==> src/rtl/uni_register_pkg.sv <==
// Shared definitions for the multi-mode register: the operation encodings and
// a name lookup for messages.
package uni_register_pkg;

    typedef enum logic [2:0] {
        MODE_HOLD = 3'd0,
        MODE_LOAD = 3'd1,
        MODE_INC  = 3'd2,
        MODE_DEC  = 3'd3,
        MODE_SHL  = 3'd4,
        MODE_SHR  = 3'd5,
        MODE_ROL  = 3'd6,
        MODE_ROR  = 3'd7
    } mode_e;

    function automatic string mode_name(input mode_e m);
        case (m)
            MODE_HOLD: return "HOLD";
            MODE_LOAD: return "LOAD";
            MODE_INC:  return "INC";
            MODE_DEC:  return "DEC";
            MODE_SHL:  return "SHL";
            MODE_SHR:  return "SHR";
            MODE_ROL:  return "ROL";
            MODE_ROR:  return "ROR";
            default:   return "???";
        endcase
    endfunction

endpackage

==> src/rtl/uni_register_if.sv <==
// Control/data bundle of the multi-mode register; the master drives the
// operation, the slave (the register) returns its contents and status.
interface uni_register_if #(
    parameter int unsigned WIDTH = 8
);
    import uni_register_pkg::*;

    logic             en;
    mode_e            mode;
    logic [WIDTH-1:0] data;
    logic             sin;
    logic [WIDTH-1:0] out;
    logic             cout;
    logic             zero;

    modport master (
        output en, mode, data, sin,
        input  out, cout, zero
    );

    modport slave (
        input  en, mode, data, sin,
        output out, cout, zero
    );

endinterface

==> src/rtl/uni_register_next.sv <==
// Combinational next-state of the register for the selected operation,
// ignoring enable and reset.
module uni_register_next
    import uni_register_pkg::*;
#(
    parameter int unsigned WIDTH = 8
) (
    input  logic [WIDTH-1:0] out,
    input  logic             cout,
    input  logic [WIDTH-1:0] data,
    input  logic             sin,
    input  mode_e            mode,
    output logic [WIDTH-1:0] next_out,
    output logic             next_cout
);

    always_comb begin
        next_out  = out;
        next_cout = cout;
        case (mode)
            MODE_HOLD: begin
                next_out  = out;
                next_cout = cout;
            end
            MODE_LOAD: begin
                next_out  = data;
                next_cout = 1'b0;
            end
            MODE_INC: begin
                next_out  = out + WIDTH'(1);
                next_cout = &out;
            end
            MODE_DEC: begin
                next_out  = out - WIDTH'(1);
                next_cout = (out == '0);
            end
            MODE_SHL: begin
                next_out  = {out[WIDTH-2:0], sin};
                next_cout = out[WIDTH-1];
            end
            MODE_SHR: begin
                next_out  = {sin, out[WIDTH-1:1]};
                next_cout = out[0];
            end
            MODE_ROL: begin
                next_out  = {out[WIDTH-2:0], out[WIDTH-1]};
                next_cout = out[WIDTH-1];
            end
            MODE_ROR: begin
                next_out  = {out[0], out[WIDTH-1:1]};
                next_cout = out[0];
            end
            default: begin
                next_out  = out;
                next_cout = cout;
            end
        endcase
    end

endmodule

==> src/rtl/uni_register.sv <==
// Parametrised multi-mode register (load/count/shift/rotate) with registered
// carry-out and combinational zero flag.
module uni_register
    import uni_register_pkg::*;
#(
    parameter int unsigned WIDTH     = 8,
    parameter logic [31:0] RESET_VAL = 32'd0
) (
    input logic              clk,
    input logic              rst,
    uni_register_if.slave    bus
);

    localparam logic [WIDTH-1:0] RST_VAL = RESET_VAL[WIDTH-1:0];

    logic [WIDTH-1:0] out_q, out_d, next_out;
    logic             cout_q, cout_d, next_cout;

    uni_register_next #(
        .WIDTH(WIDTH)
    ) u_next (
        .out       (out_q),
        .cout      (cout_q),
        .data      (bus.data),
        .sin       (bus.sin),
        .mode      (bus.mode),
        .next_out  (next_out),
        .next_cout (next_cout)
    );

    always_comb begin
        out_d  = out_q;
        cout_d = cout_q;
        if (bus.en) begin
            out_d  = next_out;
            cout_d = next_cout;
        end
    end

    // Reset is tested first so en/mode are don't-care while rst is high.
    always_ff @(posedge clk) begin
        if (rst) begin
            out_q  <= RST_VAL;
            cout_q <= 1'b0;
        end else begin
            out_q  <= out_d;
            cout_q <= cout_d;
        end
    end

    assign bus.out  = out_q;
    assign bus.cout = cout_q;
    assign bus.zero = (out_q == '0);

endmodule

==> src/flat_wrapper.sv <==
// flat-port wrapper written by rule: the top's interface ports become plain ports
module uni_register_flat import uni_register_pkg::*;
#(
    parameter int unsigned WIDTH     = 8,
    parameter logic [31:0] RESET_VAL = 32'd0
)
  (clk, rst, bus_en, bus_mode, bus_data, bus_sin, bus_out, bus_cout, bus_zero);
  uni_register_if #(.WIDTH(WIDTH)) bus_i ();
  input logic clk;
  input logic rst;
  input wire logic [$bits(bus_i.en)-1:0] bus_en;
  input wire logic [$bits(bus_i.mode)-1:0] bus_mode;
  input wire logic [$bits(bus_i.data)-1:0] bus_data;
  input wire logic [$bits(bus_i.sin)-1:0] bus_sin;
  output wire logic [$bits(bus_i.out)-1:0] bus_out;
  output wire logic [$bits(bus_i.cout)-1:0] bus_cout;
  output wire logic [$bits(bus_i.zero)-1:0] bus_zero;
  assign bus_i.en = bus_en;
  assign bus_i.mode = bus_mode;
  assign bus_i.data = bus_data;
  assign bus_i.sin = bus_sin;
  assign bus_out = bus_i.out;
  assign bus_cout = bus_i.cout;
  assign bus_zero = bus_i.zero;
  uni_register #(.WIDTH(WIDTH), .RESET_VAL(RESET_VAL)) u_core (.clk(clk), .rst(rst), .bus(bus_i));
endmodule
==> config.mk <==
export PLATFORM = ihp-sg13g2
export DESIGN_NAME = uni_register_flat
export DESIGN_NICKNAME = d
export VERILOG_FILES = /design/src/rtl/uni_register_pkg.sv /design/src/rtl/uni_register_if.sv /design/src/rtl/uni_register_next.sv /design/src/rtl/uni_register.sv /design/src/flat_wrapper.sv
export SDC_FILE = /design/constraint.sdc
export NUM_CORES = 1
export LEC_CHECK = 0
export BUFFER_PORTS_ARGS = -buffer_cell sg13g2_buf_4
export CAP_MARGIN = 10
export CORE_AREA = 24 24 87 90
export DETAILED_ROUTE_END_ITERATION = 6
export DIE_AREA = 0 0 111 114
export GPL_TIMING_DRIVEN = 0
export PLACE_DENSITY_LB_ADDON = 0.08
export SLEW_MARGIN = 20
export SYNTH_ARGS = -nofsm -noshare
export SYNTH_HDL_FRONTEND = slang
export SYNTH_HIERARCHICAL = 1
export SYNTH_SLANG_ARGS = --single-unit
==> constraint.sdc <==
create_clock -name clk -period 1.3 [get_ports clk]
set_input_delay 0.065 -clock clk [delete_from_list [all_inputs] [get_ports clk]]
set_output_delay 0.065 -clock clk [all_outputs]
set_load 0.02 [all_outputs]
### After elaboration in Yosys (flattened, before gate mapping)

Index checks and enable logic that the tools add are counted.

* output and inout port bits: 10
* word-level logic and storage cells: 20
* register bits: 9

* eq/ne operators: 7
* muxes and demuxes: 2
* reduce and logical (&&, ||, !) cells: 6
* add/subtract/negate cells: 2
* bitwise gates (word level): 1

Operator list (count)
* $pmux 8 s7: 1
* $eq 3x3->1 const B: 4
* $add 8x1->8 const B: 1
* $logic_not 8->1: 1
* $reduce_and 8->1: 1
* $sub 8x1->8 const B: 1
* $eq 3x2->1 const B: 2
* $pmux 1 s5: 1
* $reduce_or 2->1: 2
* $eq 3x1->1 const B: 1
* $logic_not 3->1: 1
* $reduce_and 2->1: 1
* $not 1->1: 1

### Depth between registers and ports, before layout

Gate-level depths: netlist of run 1.

* depth after elaboration: 3
* depth in mapped cells: 9

### Cells and area by module

The synthesis of run 1 kept the hierarchy.

Modules (own cells, without submodules)
* uni_register_next: area each 1233.5 sq um, sequential area each 0.0 sq um, cells each 114, instances 1
* uni_register: area each 736.6 sq um, sequential area each 440.9 sq um, cells each 41, instances 1

### Worst setup path after synthesis of run 1

Ideal clock, no wire load.

* path kind: register to register
* from: register u_core.out_q[0] (netlist: u_core/bus.out[0])
* to: register u_core.cout_q (netlist: u_core/bus.cout)
* setup slack: 0.044 ns
* data arrival time: 1.133 ns
* data required time: 1.177 ns
* cell stages (with the launch flop): 10
* library setup time: 0.123 ns
* cells stage by stage: dfrbpq_1 -> buf_8 -> and4_1 -> and4_1 -> nand2_1 -> nand2b_1 -> a22oi_1 -> o21ai_1 -> nand2_1 -> a21oi_1

* longest elaborated chain between the ends: 2
* elaborated cells between the ends (all ways): 3
* classes of those cells: mux (1); reduce/logical (2)

Ends and longest elaborated chain
* start: declaration: RTL line uni_register.sv:16 `logic [WIDTH-1:0] out_q, out_d, next_out;`
* start signal: assignment: RTL line uni_register.sv:46 `out_q <= out_d;`
* $logic_not 8->1 or $reduce_and 8->1 (tied branches): RTL line uni_register_next.sv:35, uni_register_next.sv:31
* $pmux 1 s5 *: RTL line uni_register_next.sv:20 `case (mode)`
* via u_core.next_cout: RTL line uni_register.sv:17 `logic cout_q, cout_d, next_cout;`
* end signal: assignment: RTL line uni_register.sv:47 `cout_q <= cout_d;`
* end: declaration: RTL line uni_register.sv:17

The timed path passes the listed nets; every way through them passes the cells marked *.
A chain may end at the register's enable or synchronous reset.

### Final worst setup path of run 1

Ends and elaborated chain as after synthesis.

==> results.md, run 1 <==
- Outcome: finished with violations
- Failing checks: negative setup slack
- Post-Syn Instances: ~160
- Port bufs: 22
- Seq cells post-synth: 9
- Post-DRT Antenna Nets: 0
- Die width: between 100 and 150 um
- Root Driver: buf_2
- Max Cap Viol: 0
- Grt ovf: 0
- Crit. End Element: flip-flop
- Yosys warns: 5
- Total wire length: between 5000 and 6000 um
- Syn Area/Cell: about 13 sq um
- Most numerous cell in the Yosys netlist: nand2_1
- DR DRC count: 0
- Final non-filler cell area: around 2700 sq um
- Setup Viol. Count Final: 1
- Crit Path Max Fanout: 4
- Final WS setup: -0.01218 ns
- Simple-gate area share of the yosys netlist: 0.2846
- Final HPWL DP: roughly 4200 um
- DRT Metal2 WL: 2890 um
- Worst rel slew slack: 0.9158
- Complex-gate fraction of the synthesized area: 0.3010
- Fraction of the yosys area taken by sequential cells: 0.2238
- Antenna Cells: 0
- Number of global-route vias before repair: approximately 1,300
- Mux contribution to synthesized area: 0.03776
- Synth top cells by count: nand2_1, a21oi_1, o21ai_1, nand2b_1
- Die H: 114 um
- Die area: ~13,000 sq um
- HP Class: in -> reg
- CTS tree: done
- RePlAce Congestion: roughly 0.5
- Metal4 wire len: between 300 and 400 um
- Setup CP Type: reg -> reg
- XOR/XNOR Fraction of Synth Area: 0.02947
- Clock network latency to the later pin of the worst-skew pair: approximately 0.16 ns
- Area leader, netlist: dfrbpq_1
- Clk slew on worst S/H paths: 0.06 ns
- PwrDens: 309.8 nW/um^2
- Synth Cell Area: around 2000 sq um
- Worst Clk Skew: 0.0004621 ns
- First-iteration detailed-routing DRC count: between 100 and 150
- Final period util: 1.009
- Max Slew Vio Count: 0
- Nets: about 230
- P_leak: between 80 and 90 nW
- Period minus WS final: 1.312 ns
- CTS max path bufs: 2
- Max Clock Freq: around 760 MHz
- Syn-to-layout area delta: 36.92%
- Netlist cell types: 31
- Crit start category: flip-flop
- H-tree depth: 1
- CP required: approximately 1.3 ns
- Num tapcells: 0
- Slew @ Worst Pin: 0.2110 ns
- DR vias/cell: around 6.4
- Num rows: 16
- Drt wl/cell: between 20 and 30 um
- Largest family of logic cells by synthesized area: compound AO/OA/AOI/OAI gates
- I/O pin total: 25
- Pins over their fanout limit: 0
- DR pass1 iterations: 4
- Post-synth top area share: 0.2238
- Post-Layout Cell Count: 215
- Sink Count: 9
- Routed wl Metal3: roughly 2200 um
- CORE AREA: about 3800 sq um
- First-pass GRT wire length: approximately 8400 um
- Starting Density: 0.5181
- Top cells by area, synth: dfrbpq_1, a21oi_1, nand2_1
- Initial antenna violation count: 0
- Primary FF master, synth: dfrbpq_1
- Largest net degree at the start of global routing: 9
- Placement Cell Area: 2471 sq um
- Peak supply drop: 3.546 mV
- FILL cells: 200
- RSZ-0062 raised after global routing: true
- Final hold viol count: 0
- CP Data Arrival Time: about 1.4 ns
- DR vias: ~1,400
- Total Routing Usage GR: 0.05875
- Placed insts: 202
- CTS buffer count: 3
- Ratio of cells with drive above 1 in the final layout: 0.2744
[metrics by stage]
stage	worst slack (ns)	TNS (ns)	total power, mW	util	hold slack (ns)
2_1_floorplan	0.04441	0	0.5881	-	0.1149
3_3_place_gp	-0.01313	-0.02098	0.6718	0.6174	0.2327
3_5_place_dp	-0.2248	-1.017	0.6913	0.6498	0.2063
4_1_cts	0.004431	0	0.8157	0.6737	0.02721
5_1_grt	-0.1201	-0.4719	0.8788	0.7094	0.009687
6_report	-0.01218	-0.01218	0.8357	0.7094	0.02812
[repair_timing]
action / in CTS / in global routing
gates cloned: 0 / 0
setup buffers: 4 / 7
resized for setup: 17 / 15
setup endpoints to repair: 6 / 6
pin swaps: 6 / 15
hold endpoints to repair: 0 / 0
hold buffers: 0 / 0
[final cells by class]
type                       count  area, sq um  area share
inverter                       8        45.36     0.01681
multi-input combinational    124         1330      0.4929
tie                            9        65.32     0.02421
buffer                        11        159.7     0.05918
clock inverter                 1        5.443    0.002017
timing repair buffer          50        616.9      0.2286
sequential                     9        448.2      0.1661
clock buffer                   3        27.22     0.01009
[critical path: stages (launching register included)]
cell      delay, ns
dfrbpq_2       0.21
buf_8          0.08
buf_16         0.06
and4_1         0.18
and4_1         0.20
nand2_2        0.06
nand2b_1       0.05
a22oi_1        0.07
o21ai_1        0.12
nand2_1        0.09
a21oi_2        0.08
[layer usage]
| layer | vias to the layer above | part of all wire | GRT usage |
|---|---|---|---|
| Metal4 | 4 | 0.064 | 0 |
| Metal5 | - | 0.0029 | 0 |
| Metal2 | 626 | 0.53 | 0.1635 |
| Metal1 | 679 | - | - |
| Metal3 | 68 | 0.40 | 0.08269 |
[power breakdown]
group / switching, mW / internal [mW]
registers: 0.0110 / 0.395
clock network: 0.0651 / 0.0483
logic: 0.157 / 0.159
total: 0.234 / 0.602
[layout by cell type (no fill, tap or decap), types with 4 or more instances in the layout]
cell / synthesis / final
a21o_1: 8 / 8
a21oi_1: 16 / 12
a21oi_2: 1 / 5
a221oi_1: 8 / 8
a22oi_1: 9 / 9
buf_1: 6 / 23
buf_2: 0 / 8
buf_4: 2 / 26
buf_8: 5 / 6
dfrbpq_1: 9 / 5
dfrbpq_2: 0 / 4
inv_1: 7 / 8
nand2_1: 17 / 14
nand2b_1: 11 / 11
nor2_1: 5 / 5
nor2b_1: 5 / 5
nor3_1: 6 / 6
o21ai_1: 13 / 13
tiehi: 1 / 9
[state kept, by name, indices dropped and copies added, names as in the netlist]
signal / cells
u_core/bus.cout: 1
u_core/bus.out: 8
[path summary, 6_finish.rpt]
path | from | end | slack (ns) | cells past startpoint
max reg2reg | u_core/bus.out[0] | u_core/bus.cout | -0.01 | 10
max | u_core/bus.out[0] | u_core/bus.cout | -0.01 | 10
min reg2reg | u_core/bus.cout | u_core/bus.cout | 0.34 | 2
min | rst | u_core/bus.cout | 0.03 | 2
[cell families after synthesis]
| group | count (synthesis) |
|---|---|
| xor gates and xnor gates | 4 |
| AOI/OAI and AO/OA | 55 |
| DFF | 9 |
| buffers and inverters | 21 |
| muxes | 3 |
| other | 1 |
| and+or+nand+nor | 62 |
Power figures use the tool's default switching activity.
==> run 2, diff against run 1 <==
--- a/config.mk
+++ b/config.mk
@@ -7,9 +7,11 @@
 export LEC_CHECK = 0
 export BUFFER_PORTS_ARGS = -buffer_cell sg13g2_buf_4
 export CAP_MARGIN = 10
-export CORE_AREA = 24 24 87 90
+export CELL_PAD_IN_SITES_DETAIL_PLACEMENT = 1
+export CELL_PAD_IN_SITES_GLOBAL_PLACEMENT = 1
+export CORE_MARGIN = 24
+export CORE_UTILIZATION = 43
 export DETAILED_ROUTE_END_ITERATION = 6
-export DIE_AREA = 0 0 111 114
 export GPL_TIMING_DRIVEN = 0
 export PLACE_DENSITY_LB_ADDON = 0.08
 export SLEW_MARGIN = 20
==> results.md, run 2 (synthesis gave the netlist of run 1 again) <==
- Pins over their fanout limit: 0
- Max Clock Freq: 729.2 MHz
- DR vias: 1,567
- DR DRC count: 0
- P_leak: 89.33 nW
- Leading cell type in the layout, fill and taps excluded: buf_1
- Clk slew on worst S/H paths: about 0.070 ns
- Largest net degree at the start of global routing: 9
- Slew @ Worst Pin: around 0.21 ns
- Max Cap Viol: 0
- CP required: between 1 and 1.5 ns
- Die width: around 120 um
- Crit. End Element: flip-flop
- Starting Density: 0.4531
- First-pass GRT wire length: slightly below 10,000 um
- Pre-CTS setup slack: -0.2899 ns
- Antenna Cells: 0
- Worst Clk Skew: ~0.016 ns
- Failing checks: negative setup slack
- CORE AREA: 4349 sq um
- Initial antenna violation count: 0
- First-iteration detailed-routing DRC count: 108
- DR vias/cell: between 6 and 7
- RePlAce Congestion: between 0.4 and 0.5
- Setup CP Type: reg -> reg
- Total Routing Usage GR: 0.06279
- Num tapcells: 0
- Crit start category: flip-flop
- Sink Count: 9
- HP Class: in -> reg
- Die H: between 100 and 150 um
- CTS tree: done
- Syn-to-layout area delta: 42.63%
- Drt wl/cell: approximately 32 um
- Final total power: 0.8805 mW
- Max reg flops: 8
- DR pass1 iterations: 4
- Number of global-route vias before repair: 1,414
- Outcome: finished with violations
- Final HPWL DP: roughly 4500 um
- Final hold viol count: 0
- Period minus WS final: roughly 1.4 ns
- Worst rel slew slack: 0.9159
- Grt ovf: 0
- Final period util: 1.055
- Max Slew Vio Count: 0
- Ratio of cells with drive above 1 in the final layout: 0.2751
- Peak supply drop: around 3 mV
- Die area: between 10,000 and 15,000 sq um
- Setup Viol. Count Final: 3
- Hold Worst Slack: between 0.02 and 0.03 ns
- Clock network latency to the later pin of the worst-skew pair: ~0.17 ns
- Num rows: 17
- Crit Path Max Fanout: 6
- I/O pin total: 25
- Hold path depth: 2
- Final WS setup: -0.07138 ns
- R2R depth: 9
- Commonest cells after routing, fill and taps aside: buf_1, buf_4, nand2_1, a21oi_1, o21ai_1
- H-tree depth: 1
- Nets: between 200 and 250
- Root Driver: buf_2
- PwrDens: 313.3 nW/um^2
- Post-DRT Antenna Nets: 0
- CTS max path bufs: 2
- CP Data Arrival Time: ~1.4 ns
- CTS buffer count: 3
- Total wire length: ~7200 um
- Port bufs: 22
- RSZ-0062 raised after global routing: true
-- run 2: changes by cell type in the layout (fill, tap and decap cells not counted), moves of 2 or more --
| cell | previous run | this run |
|---|---|---|
| buf_2 | 8 | 5 |
| dfrbpq_1 | 5 | 3 |
| nor3_1 | 6 | 4 |
| dfrbpq_2 | 4 | 6 |
| nor3_2 | 0 | 2 |
| buf_1 | 23 | 37 |
| buf_4 | 26 | 29 |
-- run 2: timing repair --
item | in CTS | in global routing
setup buffers | 12 | 14
pin swaps | 8 | 22
hold buffers | 0 | 0
setup endpoints to repair | 6 | 6
resized for setup | 18 | 25
-- run 2: worst paths after layout --
| kind | startpoint | endpoint | slack (ns) |
|---|---|---|---|
| min | rst | u_core/bus.cout | 0.03 |
| min reg2reg | u_core/bus.cout | u_core/bus.cout | 0.35 |
| max reg2reg | u_core/bus.out[1] | u_core/bus.out[6] | -0.07 |
| max | u_core/bus.out[1] | u_core/bus.out[6] | -0.07 |
-- run 2: layout make-up --
type | instances | area [sq um]
clock inverter | 1 | 5.443
fill | 316 | 1539
buffer | 11 | 159.7
multi-input combinational | 124 | 1343
inverter | 8 | 45.36
timing repair buffer | 64 | 713.1
clock buffer | 3 | 27.22
sequential | 9 | 451.8
tie | 9 | 65.32
-- run 2: where the power goes --
part / internal (mW) / total [mW] / switching (mW)
combinational: 0.169 / 0.354 / 0.186
sequential: 0.396 / 0.406 / 0.0106
clock: 0.0485 / 0.120 / 0.0711
-- run 2: through the flow --
step	area, sq um	util	instances	setup TNS, ns
2_1_floorplan	2029	-	163	0
3_3_place_gp	2348	0.5398	185	-0.06637
3_5_place_dp	2471	0.5682	202	-1.184
4_1_cts	2644	0.6078	216	-0.006994
5_1_grt	2811	0.6462	229	-0.4103
6_report	2811	0.6462	229	-0.07930
-- run 2: critical path, cell delays in order (launching register included) --
cell	delay, ns
dfrbpq_2	0.22
buf_8	0.08
and4_1	0.20
buf_2	0.10
nand3_1	0.07
mux2_1	0.13
xnor2_1	0.13
a21o_1	0.15
nand2_1	0.06
a21oi_1	0.09
-- run 2: layer usage --
layer	vias to the layer above	track usage	wire length, um
Metal4	0	0.002749	654
Metal5	-	0	0
Metal1	706	-	-
Metal2	751	0.1684	3702
Metal3	110	0.09005	2862
==> run 3, diff against run 2 <==
--- a/config.mk
+++ b/config.mk
@@ -7,13 +7,11 @@
 export LEC_CHECK = 0
 export BUFFER_PORTS_ARGS = -buffer_cell sg13g2_buf_4
 export CAP_MARGIN = 10
-export CELL_PAD_IN_SITES_DETAIL_PLACEMENT = 1
-export CELL_PAD_IN_SITES_GLOBAL_PLACEMENT = 1
-export CORE_MARGIN = 24
-export CORE_UTILIZATION = 43
+export CORE_AREA = 24 24 87 90
 export DETAILED_ROUTE_END_ITERATION = 6
+export DIE_AREA = 0 0 111 114
 export GPL_TIMING_DRIVEN = 0
-export PLACE_DENSITY_LB_ADDON = 0.08
+export PLACE_DENSITY = 0.75
 export SLEW_MARGIN = 20
 export SYNTH_ARGS = -nofsm -noshare
 export SYNTH_HDL_FRONTEND = slang
==> results.md, run 3 (synthesis gave the netlist of run 1 again) <==
- Crit start category: flip-flop
- CTS buffer count: 3
- Hold Buf Count CTS: 0
- RePlAce Congestion: roughly 0.49
- Post-layout util: 0.7085
- Period minus WS final: between 1 and 1.5 ns
- HP Class: in -> reg
- CP required: roughly 1.3 ns
- Clk slew on worst S/H paths: ~0.060 ns
- Min-delay src: rst
- Starting Density: 0.5181
- R2R depth: 10
- Family with the most delay on the worst path: simple AND/OR/NAND/NOR gates
- Final period util: 1.017
- Max Clock Freq: 756.7 MHz
- Leading cell type in the layout, fill and taps excluded: buf_1
- Number of global-route vias before repair: between 1,000 and 1,500
- DR vias/cell: a little over 6
- Total Routing Usage GR: 0.05530
- PwrDens: 306.2 nW/um^2
- Syn-to-layout area delta: 36.74%
- Final WS setup: -0.02156 ns
- First-iteration detailed-routing DRC count: 186
- Nets: about 230
- RSZ-0062 raised after global routing: true
- R2r endpoint: u_core/bus.cout
- Antenna Cells: 0
- FILL cells: 196
- Crit-path cells: buf_8 > buf_16 > and4_2 > and4_1 > nand2_2 > nand2b_1 > a22oi_1 > o21ai_1 > nand2_1 > a21oi_2
- CP max stage delay: 0.21 ns
- Final total power: ~0.82 mW
- First-pass GRT wire length: approximately 8000 um
- DR DRC count: 0
- Total wire length: 5228 um
- Peak supply drop: 3.530 mV
- Die area: about 13,000 sq um
- Outcome: finished with violations
- Failing checks: negative setup slack
- Drt wl/cell: ~24 um
- Crit. End Element: flip-flop
- H-tree depth: 1
- Worst rel slew slack: 0.9141
- Max Cap Viol: 0
- Num rows: 16
- CTS tree: done
- Final hold viol count: 0
- DR pass1 iterations: 4
- Crit path buffers/inverters: 2
- Worst Clk Skew: approximately 0.0032 ns
- Die H: 114 um
- Crit Path Max Fanout: 7
- I/O pin total: 25
- Sink Count: 9
- Port bufs: 22
- Initial antenna violation count: 0
- Grt ovf: 0
- CTS max path bufs: 2
- Num tapcells: 0
- P_leak: between 80 and 90 nW
- Root Driver: buf_2
- Clock network latency to the later pin of the worst-skew pair: around 0.15 ns
- Max Slew Vio Count: 0
- Reg2reg setup slack: -0.02 ns
- Final non-filler cell area: 2694 sq um
- Seq. cell area: roughly 450 sq um
- Crit path launch: u_core/bus.out[0]
- Setup CP Type: reg -> reg
- Slew @ Worst Pin: about 0.22 ns
- Max reg flops: 8
- Hold EP: u_core/bus.cout
- Die width: between 100 and 150 um
- Setup Viol. Count Final: 1
- Pins over their fanout limit: 0
- Pre-CTS setup slack: -0.2281 ns
- Critical path's slowest cell: dfrbpq_2
- CP Data Arrival Time: around 1.4 ns
- Final HPWL DP: approximately 4000 um
- Reg-to-Reg Start: u_core/bus.out[0]
- Multi-input logic area: 1310 sq um
- Hold Worst Slack: ~0.032 ns
- Commonest cells after routing, fill and taps aside: buf_1, buf_4, nand2_1, a21oi_1, o21ai_1
- Placement Cell Area: ~2500 sq um
- CORE AREA: between 3000 and 4000 sq um
- DR vias: ~1,400
- Hold path depth: 2
- Ratio of cells with drive above 1 in the final layout: 0.2523
- Post-DRT Antenna Nets: 0
- Largest net degree at the start of global routing: 9
run 3: power breakdown:
| group | internal [mW] | switching, mW |
|---|---|---|
| logic | 0.159 | 0.155 |
| clock network | 0.0481 | 0.0573 |
| registers | 0.396 | 0.0104 |
run 3: layout make-up:
type / count / share of cell area
Clock inverter: 1 / 0.002020
Timing Repair Buffer: 53 / 0.2370
Clock buffer: 3 / 0.01010
Sequential cell: 9 / 0.1663
Buffer: 11 / 0.05724
Tie cell: 9 / 0.02424
Multi-Input combinational cell: 124 / 0.4862
Inverter: 8 / 0.01684
run 3: timing repair:
item / CTS / global route
pin swaps: 5 / 14
setup buffers: 4 / 10
cloned: 0 / 0
resized for setup: 17 / 11
setup endpoints to repair: 6 / 6
run 3: worst reg2reg max path, delay by kind of cell (launching register included):
family          cells  stage delay (ns)
compound gates      3             0.24
buf+inv             2             0.15
flops               1             0.21
simple gates        5             0.61
run 3: layer usage:
metal | vias to the layer above | wire [um] | global-route usage
Metal1 | 681 | - | -
Metal2 | 614 | 2837 | 0.1539
Metal3 | 61 | 2164 | 0.07786
Metal4 | 0 | 226 | 0
Metal5 | - | 0 | 0
run 3: stage by stage:
stage,cells,setup TNS [ns]
finish,218,-0.02156
global route,218,-0.2986
CTS,210,0
detailed placement,202,-1.020
global placement,185,-0.03610
floorplan,163,0
run 3: worst max-delay path by stage:
| stage | endpoint | slack, ns | cells after the start |
|---|---|---|---|
| floorplan | u_core/bus.cout | 0.04 | 9 |
| global placement | u_core/bus.out[7] | -0.02 | 8 |
| detailed placement | u_core/bus.cout | -0.23 | 10 |
| CTS | u_core/bus.cout | 0.003 | 10 |
| global route | u_core/bus.out[3] | -0.06 | 9 |
| finish | u_core/bus.cout | -0.02 | 10 |
